File: src/rtl/arc_pkg.sv
// Shared types for the decode-stage immediate extender.
// Immediate modes and skid buffer occupancy states.
package arc_pkg;

    typedef enum logic [1:0] {
        IMM_ZERO,
        IMM_SIGN,
        IMM_UPPER,
        IMM_BRANCH
    } imm_mode_e;

    typedef enum logic [1:0] {
        SK_EMPTY,
        SK_ONE,
        SK_FULL
    } skid_state_e;

endpackage

File: src/rtl/d_imm_ext_unit.sv
// Combinational immediate widener: imm (IN_W) + mode (2) -> ext (OUT_W).
// Modes: zero-extend, sign-extend, upper-load, branch offset (sign << 2).
import arc_pkg::*;

module d_imm_ext_unit #(
    parameter int IN_W  = 16,
    parameter int OUT_W = 32
) (
    input  logic [IN_W-1:0]  imm,
    input  logic [1:0]       mode,
    output logic [OUT_W-1:0] ext
);

    logic [OUT_W-1:0] sext;

    assign sext = {{(OUT_W-IN_W){imm[IN_W-1]}}, imm};

    always_comb begin
        ext = '0;
        unique case (imm_mode_e'(mode))
            IMM_ZERO:   ext = {{(OUT_W-IN_W){1'b0}}, imm};
            IMM_SIGN:   ext = sext;
            IMM_UPPER:  ext = {imm, {(OUT_W-IN_W){1'b0}}};
            // top two sign bits fall off the end of the shift
            IMM_BRANCH: ext = {sext[OUT_W-3:0], 2'b00};
        endcase
    end

endmodule

File: src/rtl/d_imm_extend_stage.sv
// Decode-stage immediate extender with a 2-entry registered skid output.
// Ports: i_clk, i_rst_n, i_flush, i_valid/o_ready/i_data_immD/i_con_mode in;
//        o_valid/i_ready/o_data_immD/o_con_mode out.
import arc_pkg::*;

module d_imm_extend_stage #(
    parameter int IN_W  = 16,
    parameter int OUT_W = 32
) (
    input  logic             i_clk,
    input  logic             i_rst_n,
    input  logic             i_flush,
    input  logic             i_valid,
    output logic             o_ready,
    input  logic [IN_W-1:0]  i_data_immD,
    input  logic [1:0]       i_con_mode,
    output logic             o_valid,
    input  logic             i_ready,
    output logic [OUT_W-1:0] o_data_immD,
    output logic [1:0]       o_con_mode
);

    if (IN_W < 2 || IN_W > OUT_W - 1 || OUT_W > 64) begin : g_bad_param
        $error("d_imm_extend_stage: illegal IN_W/OUT_W");
    end

    skid_state_e      state_q, state_d;
    logic             rdy_q, rdy_d;
    logic [OUT_W-1:0] m_data_q, m_data_d;
    logic [1:0]       m_mode_q, m_mode_d;
    logic [OUT_W-1:0] s_data_q, s_data_d;
    logic [1:0]       s_mode_q, s_mode_d;
    logic [OUT_W-1:0] ext;
    logic             accept;
    logic             drain;

    d_imm_ext_unit #(
        .IN_W  (IN_W),
        .OUT_W (OUT_W)
    ) u_ext (
        .imm  (i_data_immD),
        .mode (i_con_mode),
        .ext  (ext)
    );

    assign accept = i_valid && rdy_q;
    assign drain  = (state_q != SK_EMPTY) && i_ready;

    always_comb begin
        state_d  = state_q;
        m_data_d = m_data_q;
        m_mode_d = m_mode_q;
        s_data_d = s_data_q;
        s_mode_d = s_mode_q;
        if (i_flush) begin
            // incoming data is dropped; a same-cycle drain still happened
            state_d = SK_EMPTY;
        end else begin
            unique case (state_q)
                SK_EMPTY: begin
                    if (accept) begin
                        state_d  = SK_ONE;
                        m_data_d = ext;
                        m_mode_d = i_con_mode;
                    end
                end
                SK_ONE: begin
                    if (accept && drain) begin
                        m_data_d = ext;
                        m_mode_d = i_con_mode;
                    end else if (accept) begin
                        state_d  = SK_FULL;
                        s_data_d = ext;
                        s_mode_d = i_con_mode;
                    end else if (drain) begin
                        state_d = SK_EMPTY;
                    end
                end
                SK_FULL: begin
                    if (drain) begin
                        state_d  = SK_ONE;
                        m_data_d = s_data_q;
                        m_mode_d = s_mode_q;
                    end
                end
                default: state_d = SK_EMPTY;
            endcase
        end
        // registered ready: no comb path from i_ready to o_ready
        rdy_d = (state_d != SK_FULL);
    end

    always_ff @(posedge i_clk or negedge i_rst_n) begin
        if (!i_rst_n) begin
            state_q  <= SK_EMPTY;
            rdy_q    <= 1'b0;
            m_data_q <= '0;
            m_mode_q <= '0;
            s_data_q <= '0;
            s_mode_q <= '0;
        end else begin
            state_q  <= state_d;
            rdy_q    <= rdy_d;
            m_data_q <= m_data_d;
            m_mode_q <= m_mode_d;
            s_data_q <= s_data_d;
            s_mode_q <= s_mode_d;
        end
    end

    assign o_valid     = (state_q != SK_EMPTY);
    assign o_ready     = rdy_q;
    assign o_data_immD = m_data_q;
    assign o_con_mode  = m_mode_q;

endmodule

File: config.mk
export PLATFORM = asap7
export DESIGN_NAME = d_imm_extend_stage
export DESIGN_NICKNAME = d
export VERILOG_FILES = /design/src/rtl/arc_pkg.sv /design/src/rtl/d_imm_ext_unit.sv /design/src/rtl/d_imm_extend_stage.sv
export SDC_FILE = /design/constraint.sdc
export NUM_CORES = 1
export LEC_CHECK = 0
export BUFFER_PORTS_ARGS = -buffer_cell BUFx2_ASAP7_75t_R
export CAP_MARGIN = 25
export CORE_MARGIN = 1.5
export CORE_UTILIZATION = 37
export CORNER = BC
export CTS_BUF_LIST = BUFx2_ASAP7_75t_R BUFx4_ASAP7_75t_R BUFx8_ASAP7_75t_R
export CTS_CLUSTER_SIZE = 24
export DETAILED_ROUTE_END_ITERATION = 8
export GPL_TIMING_DRIVEN = 0
export PLACE_DENSITY = 0.59
export SYNTH_ARGS = -nofsm -noshare
export SYNTH_HDL_FRONTEND = slang
export SYNTH_HIERARCHICAL = 1
export SYNTH_MINIMUM_KEEP_SIZE = 0
export SYNTH_SLANG_ARGS = --single-unit
File: constraint.sdc
# times in ps, capacitances in fF
create_clock -name i_clk -period 320 [get_ports i_clk]
set_input_delay 32 -clock i_clk [delete_from_list [all_inputs] [get_ports i_clk]]
set_output_delay 32 -clock i_clk [all_outputs]
set_load 3 [all_outputs]
==> results.yml, run 1 <==
status:
  status: "finished clean"
finish:
  antenna_cells: 0
  nets: 608
  nFillCells: 885
  multi_input_area_um2: 26.55
  seq_area_um2: 26.91
  syn_to_final_growth_pct: 19.61
  drive_gt1_share_pct: 31.41
  finalNonFillerCells: 683
die:
  ios: 59
  die_h_um: 15.81
  row_count: 47
  die_w_um: 15.81
  core_um2: 162.4
  initial_core_util_pct: 37.40
  dieArea_um2: 250.0
placement:
  io_buffers: 57
  post-dp-hpwl_um: 997.1
  dp_cells: 664
  place.gp.congestion: 0.5297
detailed_routing:
  vias: 4375
  wl_per_cell_um: 1.999
  drt-pass1-iter-count: 3
  drc: 0
  ant_nets: 0
  wl_mm: 1.365
  wl_m3_um: 627
  m4_wirelength_um: 128
  first_iter_violations: 125
  wl_m2_um: 581
  viasPerCell: 6.406
power_and_ir_drop:
  p_clk_share_pct: 18.4
  vdd_drop_max_v: 0.003240
  switching_share_pct: 34.45
  p_leak_nw: 34.89
  seq_power_share_pct: 45.8
  p_per_area_nw_per_um2: 14860
  pwr-share-comb_pct: 35.8
  internal_power_uw: 707.5
  switchingPower_uw: 371.9
sta:
  max_clock_freq_ghz: 5.079
  setup_viol: 0
  max_slew_margin_pct: 58.54
  setup_tns_ps: 0
  rsz0062_at_grt: "no"
  timing.final.crit_period_ps: 196.9
  worstMarginPinSlew_ps: 132.7
  finalHoldViolCount: 0
  fin_skew_ps: 2.962
  period_share_pct: 61.53
  drv_slew: 0
critical_path:
  r2r_start: "state_q[1]"
  crit_buf_inv: 3
  crit_end: "o_data_immD[21]"
  path_depth: 6
  required_ps: 355
  cp_slowest_cell: "DFFASRHQNx1"
  ff2ff_setup_slack_ps: 123
  cpPeakStageDelay_ps: 62
  cp-end-kind: "register"
  path_class: "reg -> reg"
  r2r_cells: 6
  crit_path_max_fanout: 10
  timing.rr.end: "o_data_immD[21]"
  cp_cell_sequence: "INVx2 > BUFx6f > NAND2x1 > BUFx2 > AO21x1 > OA22x2"
  arrival_ps: 232
  crit_family: "flip-flops"
  cp-start-kind: "register"
  startpoint: "state_q[1]"
clock_tree:
  cts_tree: "done"
  ctsHoldBuffers: 4
  clockBufferDepth: 2
  cts_setup_buffers: 0
  cts_resized: 0
  htree_levels: 3
  clock_latency_ps: 48
  clock-sinks: 71
  clk_pin_slew_ps: 17
  cts-root-buf: "BUFx4"
  cts_buffers: 9
synthesis:
  synth_top_flop_cell: "DFFASRHQNx1"
  netlist_area_um2: 60.74
  synth_top_area_share_pct: 44.31
  synth_commonest_cells: "74 x AO21x1, 71 x DFFASRHQNx1, 71 x INVx1, 36 x NAND2x1"
  synth_top_area_cell: "DFFASRHQNx1"
  syn_inst: 442
  synthTopCellsByArea: "DFFASRHQNx1 44%, AO21x1 11%, OA22x2 8.2%"
  yosysUniqueCellTypes: 31
  ys_seq_area_share_pct: 44.31
  synthArstFlopShare_pct: 100.0
  synth.most_common_cell: "AO21x1"
  avgSynthCellArea_um2: 0.1374
  synth_warnings: 33
  ys_ff_latch: 71
global_route:
  grt_use_total_pct: 6.783
  grt.overflow.total: 0
  grt_max_degree: 41
  first_global_vias: 4018
  grt_pass1_wl_mm: 2.128
job:
  cap_violations: 0
hold_path:
  hold_path_class: "in -> async"
## worst min-delay path by stage
stage,to,slack [ps],depth (start not counted)
6_report,o_data_immD[5],6,2
5_1_grt,s_mode_q[1],5,2
4_1_cts,s_mode_q[1],5,2
3_5_place_dp,state_q[1],46,2
3_3_place_gp,state_q[1],45,2
2_1_floorplan,o_con_mode[0],15,0
## area by class of cell
type,count,share of cell area (%)
multi-input combinational,261,36.54
clock inverter,4,0.3813
timing repair buffer,62,6.562
inverter,76,4.696
tie,71,4.275
tap,94,3.773
buffer,33,5.258
sequential,71,37.05
clock buffer,11,1.465
## layout by cell type (no fill, tap or decap), drive strengths merged, types with 2 or more instances in the layout
cell type / count
AO21: 84
NAND2: 37
INV: 80
NOR2: 35
AND3: 35
TIEHI: 71
AND2: 8
DFFASRHQN: 71
OR3: 3
OA22: 34
BUF: 106
OR4: 2
AO22: 14
OA21: 3
## power by group through the flow
| stage | combinational [mW] | sequential [mW] | clock [mW] |
|---|---|---|---|
| after CTS | 0.390 | 0.495 | 0.202 |
| after global routing | 0.408 | 0.500 | 0.212 |
| after detailed placement | 0.386 | 0.503 | 0 |
| after global placement | 0.382 | 0.502 | 0 |
| final | 0.387 | 0.494 | 0.198 |
| after floorplan | 0.302 | 0.496 | 0 |
## layer usage
layer  vias up  GRT usage, %  share of wire, %
M5           0         1.396               2.0
M1        1670             -                 -
M2        2445         16.61                43
M6           0             0                 0
M7           -             0                 0
M4          36         2.630               9.4
M3         224         12.60                46
## worst reg2reg max path: cells and delay by family, from the launching register on
kind                   cells  stage delay [ps]
flip-flops                 1               62
buffers and inverters      3               61
AO/OA/AOI/OAI              2               37
AND/OR/NAND/NOR            1               24
## state kept, by name, indices dropped and copies added (netlist names)
register	cells
o_ready	1
s_data_q	32
o_data_immD	32
state_q	2
s_mode_q	2
o_con_mode	2
## logic make-up (layout without fill, tap and decap cells)
family	count (synthesis)	count (layout)	share of synthesized area, %
AOI/OAI and AO/OA	138	138	25.04
and+or+nand+nor	123	123	18.67
buffers and inverters	109	186	11.91
DFF	71	71	44.31
other	1	71	0.07201
## metrics by stage
stage	power (mW)	hold slack (ps)	setup WS (ps)	utilization, %	instance area, µm²
6_report	1.079	5.967	123.1	44.73	72.65
5_1_grt	1.120	4.655	117.1	44.73	72.65
4_1_cts	1.087	5.321	123.9	44.73	72.65
3_5_place_dp	0.8888	45.88	127.6	43.73	71.02
3_3_place_gp	0.8843	45.32	128.2	43.53	70.70
2_1_floorplan	0.7984	15.10	142.5	-	63.80
No activity file was read; power rests on OpenSTA's default activity.
==> run 2, diff against run 1 <==
--- a/config.mk
+++ b/config.mk
@@ -14,7 +14,7 @@
 export CTS_CLUSTER_SIZE = 24
 export DETAILED_ROUTE_END_ITERATION = 8
 export GPL_TIMING_DRIVEN = 0
-export PLACE_DENSITY = 0.59
+export PLACE_DENSITY = 0.61
 export SYNTH_ARGS = -nofsm -noshare
 export SYNTH_HDL_FRONTEND = slang
 export SYNTH_HIERARCHICAL = 1
==> constraint.sdc (replaced) <==
# times in ps, capacitances in fF
create_clock -name i_clk -period 160 [get_ports i_clk]
set_input_delay 16 -clock i_clk [delete_from_list [all_inputs] [get_ports i_clk]]
set_output_delay 16 -clock i_clk [all_outputs]
set_load 3 [all_outputs]
==> run 2 against run 1 <==
The flow now finishes with violations (setup timing). Clock power grew 120%. Sequential share of layout area shrank 3.9 points. Power grew 110%. Critical endpoint is now o_data_immD[10]. Largest cell class is now multi-input gates.
==> results.yml, run 2 (synthesis gave the netlist of run 1 again) <==
placement:
  post-dp-hpwl_mm: 1.008
  dp_cells: 665
  place.gp.congestion: 0.5359
  dp_slack_ps: -31.99
  io_buffers: 57
detailed_routing:
  wl_mm: 1.499
  first_iter_violations: 104
  wl_per_cell_um: 2.015
  ant_nets: 0
  viasPerCell: 6.422
  drc: 0
  vias: 4778
  drt-pass1-iter-count: 4
clock_tree:
  clk_pin_slew_ps: 18
  htree_levels: 3
  clock_latency_ps: 48
  cts_buffers: 9
  cts_tree: "done"
  clock-sinks: 71
  cts-root-buf: "BUFx4"
  clockBufferDepth: 2
status:
  violations: "setup timing"
  status: "complete, but fails checks"
hold_path:
  hold_path_class: "in -> reg"
  min_from: "i_data_immD[14]"
  holdPathStages: 3
  hold-path-endpoint: "s_data_q[30]"
finish:
  antenna_cells: 0
  drive_gt1_share_pct: 40.31
  utilization_pct: 50.00
  finalNonFillerCells: 744
  final_cell_mix: "95 x BUFx2, 74 x AO21x1, 71 x INVx1, 71 x DFFASRHQNx1, 71 x TIEHIx1"
  layout_commonest_cell: "BUFx2"
  nets: 668
  syn_to_final_growth_pct: 33.70
critical_path:
  r2r_cells: 7
  crit_path_max_fanout: 10
  ff2ff_setup_slack_ps: -21
  path_class: "reg -> reg"
  r2r_start: "state_q[1]"
  required_ps: 195
  cp-end-kind: "register"
  timing.rr.end: "o_data_immD[10]"
  cp-start-kind: "register"
  arrival_ps: 216
die:
  ios: 59
  core_um2: 162.4
  row_count: 47
  die_w_um: 15.81
  dieArea_um2: 250.0
  initial_core_util_pct: 37.40
  die_h_um: 15.81
power_and_ir_drop:
  p_per_area_nw_per_um2: 28230
  pwr-share-comb_pct: 37.3
  internal_power_mw: 1.495
  p_clk_share_pct: 18.9
  seq_power_share_pct: 43.8
  switching_share_pct: 34.81
  p_leak_nw: 44.93
  vdd_drop_max_v: 0.006297
  switchingPower_uw: 797.9
sta:
  setup_tns_ps: -1202
  finalHoldViolCount: 0
  drv_slew: 0
  timing.hold.ws_ps: 2.626
  fin_skew_ps: 3.014
  max_slew_margin_pct: 81.72
  period_share_pct: 113.4
  max_clock_freq_ghz: 5.511
  worstMarginPinSlew_ps: 58.49
  worst_slack_ps: -21.46
  timing.final.crit_period_ps: 181.5
  setup_viol: 70
  rsz0062_at_grt: "yes"
global_route:
  first_global_vias: 4456
  grt_max_degree: 35
  grt_pass1_wl_mm: 2.363
  grt.overflow.total: 0
  grt_use_total_pct: 7.481
job:
  cap_violations: 0
==> run 2: cell types whose count changed in the layout (fill, tap and decap cells not counted), sizes merged <==
cell,change
INV,+2
BUF,+58
AO31,+1
==> run 2: power groups by stage <==
stage	Combinational, mW	Sequential, mW	Clock [mW]
2_1_floorplan	0.606	0.992	0
3_3_place_gp	0.765	1.00	0
5_1_grt	0.899	1.01	0.462
6_report	0.855	1.00	0.433
4_1_cts	0.835	0.991	0.441
3_5_place_dp	0.776	1.01	0
==> run 2: through the flow <==
| stage | total power, mW | instance area (µm²) |
|---|---|---|
| global route | 2.376 | 81.21 |
| detailed placement | 1.783 | 71.49 |
| floorplan | 1.598 | 63.95 |
| CTS | 2.267 | 79.64 |
| global placement | 1.769 | 70.84 |
| finish | 2.292 | 81.21 |
==> run 2: metal layers <==
metal	vias up	track usage [%]	wire length, µm
M4	37	2.266	139
M3	260	14.64	738
M2	2687	17.89	588
M7	-	0	0
M5	0	1.675	34
M1	1794	-	-
M6	0	0	0
==> run 2: how the worst max path moves through the flow <==
stage / start / end / slack (ps) / cells past startpoint
global placement: state_q[0] / o_data_immD[10] / -31 / 6
finish: state_q[1] / o_data_immD[10] / -21 / 7
CTS: state_q[1] / o_data_immD[24] / -18 / 7
floorplan: state_q[0] / o_con_mode[1] / -16 / 6
detailed placement: state_q[1] / o_data_immD[13] / -32 / 6
global route: o_ready / s_data_q[4] / -24 / 7
==> run 2: worst max-delay path: stages (launching register included) <==
cell,delay [ps]
DFFASRHQNx1,50
BUFx6f,18
NAND2x2,6
OR3x2,28
AOI21x1,11
BUFx6f,17
BUFx12f,14
OA22x2,17
==> run 2: area by class of cell <==
cell class              count  area, µm²
fillers                   866      81.20
well taps                  94      2.741
tie cells                  71      3.106
plain buffers              33      4.811
flip-flops and latches     71      26.91
inverters                  76      3.441
clock buffers              10      1.094
repair buffers            121      11.01
multi-input cells         262      27.67
clock inverters             6     0.4228
==> run 2: timing repair <==
action | CTS | global route
hold buffers | 32 | 0
pin swaps | 13 | 1
gates resized for setup | 36 | 22
endpoints found under the setup margin | 70 | 72
setup buffers | 20 | 4
cloned | 7 | 1
hold endpoints to repair | 69 | 0
==> run 3, diff against run 2 <==
--- a/config.mk
+++ b/config.mk
@@ -14,7 +14,7 @@
 export CTS_CLUSTER_SIZE = 24
 export DETAILED_ROUTE_END_ITERATION = 8
 export GPL_TIMING_DRIVEN = 0
-export PLACE_DENSITY = 0.61
+export PLACE_DENSITY = 0.59
 export SYNTH_ARGS = -nofsm -noshare
 export SYNTH_HDL_FRONTEND = slang
 export SYNTH_HIERARCHICAL = 1
==> constraint.sdc (replaced) <==
# times in ps, capacitances in fF
create_clock -name i_clk -period 230 [get_ports i_clk]
set_input_delay 23 -clock i_clk [delete_from_list [all_inputs] [get_ports i_clk]]
set_output_delay 23 -clock i_clk [all_outputs]
set_load 3 [all_outputs]
==> run 3 against run 2 <==
The flow now finishes without violations. Clock-buffer cell count rose by 1. Worst setup slack improved by 55 ps. Sequential power fell by 31%. Routed wire length fell by 9.1%. First-iteration DRC count rose by 13%. Critical path depth fell by 1. Die area did not move. Power fell by 34%. Critical path type unchanged. Highest routed layer unchanged.
==> results.yml, run 3 (synthesis gave the netlist of run 1 again) <==
status:
  status: "finished clean"
sta:
  timing.final.crit_period_ps: 196.9
  max_clock_freq_ghz: 5.079
  rsz0062_at_grt: "no"
  fin_skew_ps: 3.006
  worst_slack_ps: 33.13
  worstMarginPinSlew_ps: 132.8
  max_slew_margin_pct: 58.49
  period_share_pct: 85.60
  setup_tns_ps: 0
  finalHoldViolCount: 0
  drv_slew: 0
  setup_viol: 0
finish:
  final_cell_mix: "77 x BUFx2, 74 x AO21x1, 71 x INVx1, 71 x DFFASRHQNx1, 71 x TIEHIx1"
  nFillCells: 881
  syn_to_final_growth_pct: 20.09
  fin_area_um2: 72.94
  nets: 612
  layout_commonest_cell: "BUFx2"
  antenna_cells: 0
  drive_gt1_share_pct: 31.87
  utilization_pct: 44.91
detailed_routing:
  wl_m3_um: 624
  wl_mm: 1.363
  first_iter_violations: 118
  wl_per_cell_um: 1.984
  m4_wirelength_um: 129
  wl_m2_um: 581
  drt-pass1-iter-count: 3
  ant_nets: 0
  vias: 4359
  viasPerCell: 6.345
  drc: 0
power_and_ir_drop:
  p_total_mw: 1.503
  vdd_drop_max_v: 0.004510
  p_leak_nw: 35.06
  p_per_area_nw_per_um2: 20610
clock_tree:
  clk_pin_slew_ps: 17
  cts-root-buf: "BUFx4"
  htree_levels: 3
  clock_latency_ps: 48
  clockBufferDepth: 2
  cts_buffers: 9
  cts_tree: "done"
  clock-sinks: 71
global_route:
  grt_use_total_pct: 6.789
  grt.overflow.total: 0
  grt_pass1_wl_mm: 2.132
  grt_max_degree: 41
  first_global_vias: 4041
die:
  core_um2: 162.4
  ios: 59
  die_w_um: 15.81
  initial_core_util_pct: 37.40
  dieArea_um2: 250.0
  row_count: 47
  die_h_um: 15.81
hold_path:
  holdPathStages: 4
  min_from: "i_flush"
  hold_path_class: "in -> reg"
  hold-path-endpoint: "state_q[0]"
critical_path:
  timing.rr.end: "o_data_immD[16]"
  path_class: "reg -> reg"
  cp_cell_sequence: "INVx2 > BUFx6f > NAND2x1 > BUFx2 > AO21x1 > OA22x2"
  cp-end-kind: "register"
  r2r_start: "state_q[1]"
  r2r_cells: 6
  cp_slowest_cell: "DFFASRHQNx1"
  cp-start-kind: "register"
  required_ps: 264
  cpPeakStageDelay_ps: 62
  crit_family: "flip-flops"
  crit_path_max_fanout: 10
  crit_buf_inv: 3
  path_depth: 6
  arrival_ps: 231
  ff2ff_setup_slack_ps: 33
placement:
  dp_slack_ps: 37.59
  io_buffers: 57
  place.gp.congestion: 0.5297
  post-dp-hpwl_um: 997.1
  placed_area_um2: 71.02
job:
  cap_violations: 0
-- run 3: changes by cell type in the layout (fill, tap and decap cells not counted), sizes merged --
cell	delta
BUF	-54
INV	-2
AO31	-1
-- run 3: layer usage --
metal / up-vias / global-route usage (%) / part of all wire (%)
M1: 1678 / - / -
M2: 2419 / 16.61 / 43
M3: 230 / 12.67 / 46
M4: 32 / 2.567 / 9.5
M5: 0 / 1.396 / 2.0
M6: 0 / 0 / 0
M7: - / 0 / 0
-- run 3: worst max path at each step --
| stage | start | endpoint | slack [ps] |
|---|---|---|---|
| finish | state_q[1] | o_data_immD[16] | 33 |
| global route | state_q[1] | o_data_immD[13] | 27 |
| CTS | state_q[1] | o_data_immD[13] | 34 |
| detailed placement | state_q[1] | o_data_immD[13] | 38 |
| global placement | state_q[1] | o_data_immD[16] | 38 |
| floorplan | state_q[1] | o_data_immD[26] | 53 |
-- run 3: worst min-delay path: cells and delay by family --
kind	cells	cell delay, ps
AO/OA/AOI/OAI	1	11
buffers and inverters	3	31
-- run 3: cell type report --
class	instances	area, µm²	share of cell area [%]
Buffer	33	3.820	5.237
Clock buffer	11	1.064	1.459
Clock inverter	4	0.2770	0.3798
Inverter	76	3.412	4.677
Multi-Input combinational cell	261	26.55	36.40
Sequential cell	71	26.91	36.90
Tap cell	94	2.741	3.758
Tie cell	71	3.106	4.257
Timing Repair Buffer	66	5.059	6.936
-- run 3: report_power, final --
| group | switching (mW) | total [mW] | internal, mW |
|---|---|---|---|
| Sequential | 0.0942 | 0.688 | 0.594 |
| Combinational | 0.259 | 0.539 | 0.280 |
| Clock | 0.164 | 0.276 | 0.112 |
-- run 3: what timing repair did --
action                                 CTS  global route
endpoints found under the hold margin   36             2
hold buffers                             7             1
setup buffers                            0             0
resized for setup                        0             0
-- run 3: through the flow --
step,hold WS (ps),cells
after floorplan,6.097,512
final,4.481,687
after CTS,1.715,686
after global placement,36.32,663
after global routing,1.715,687
after detailed placement,36.88,664
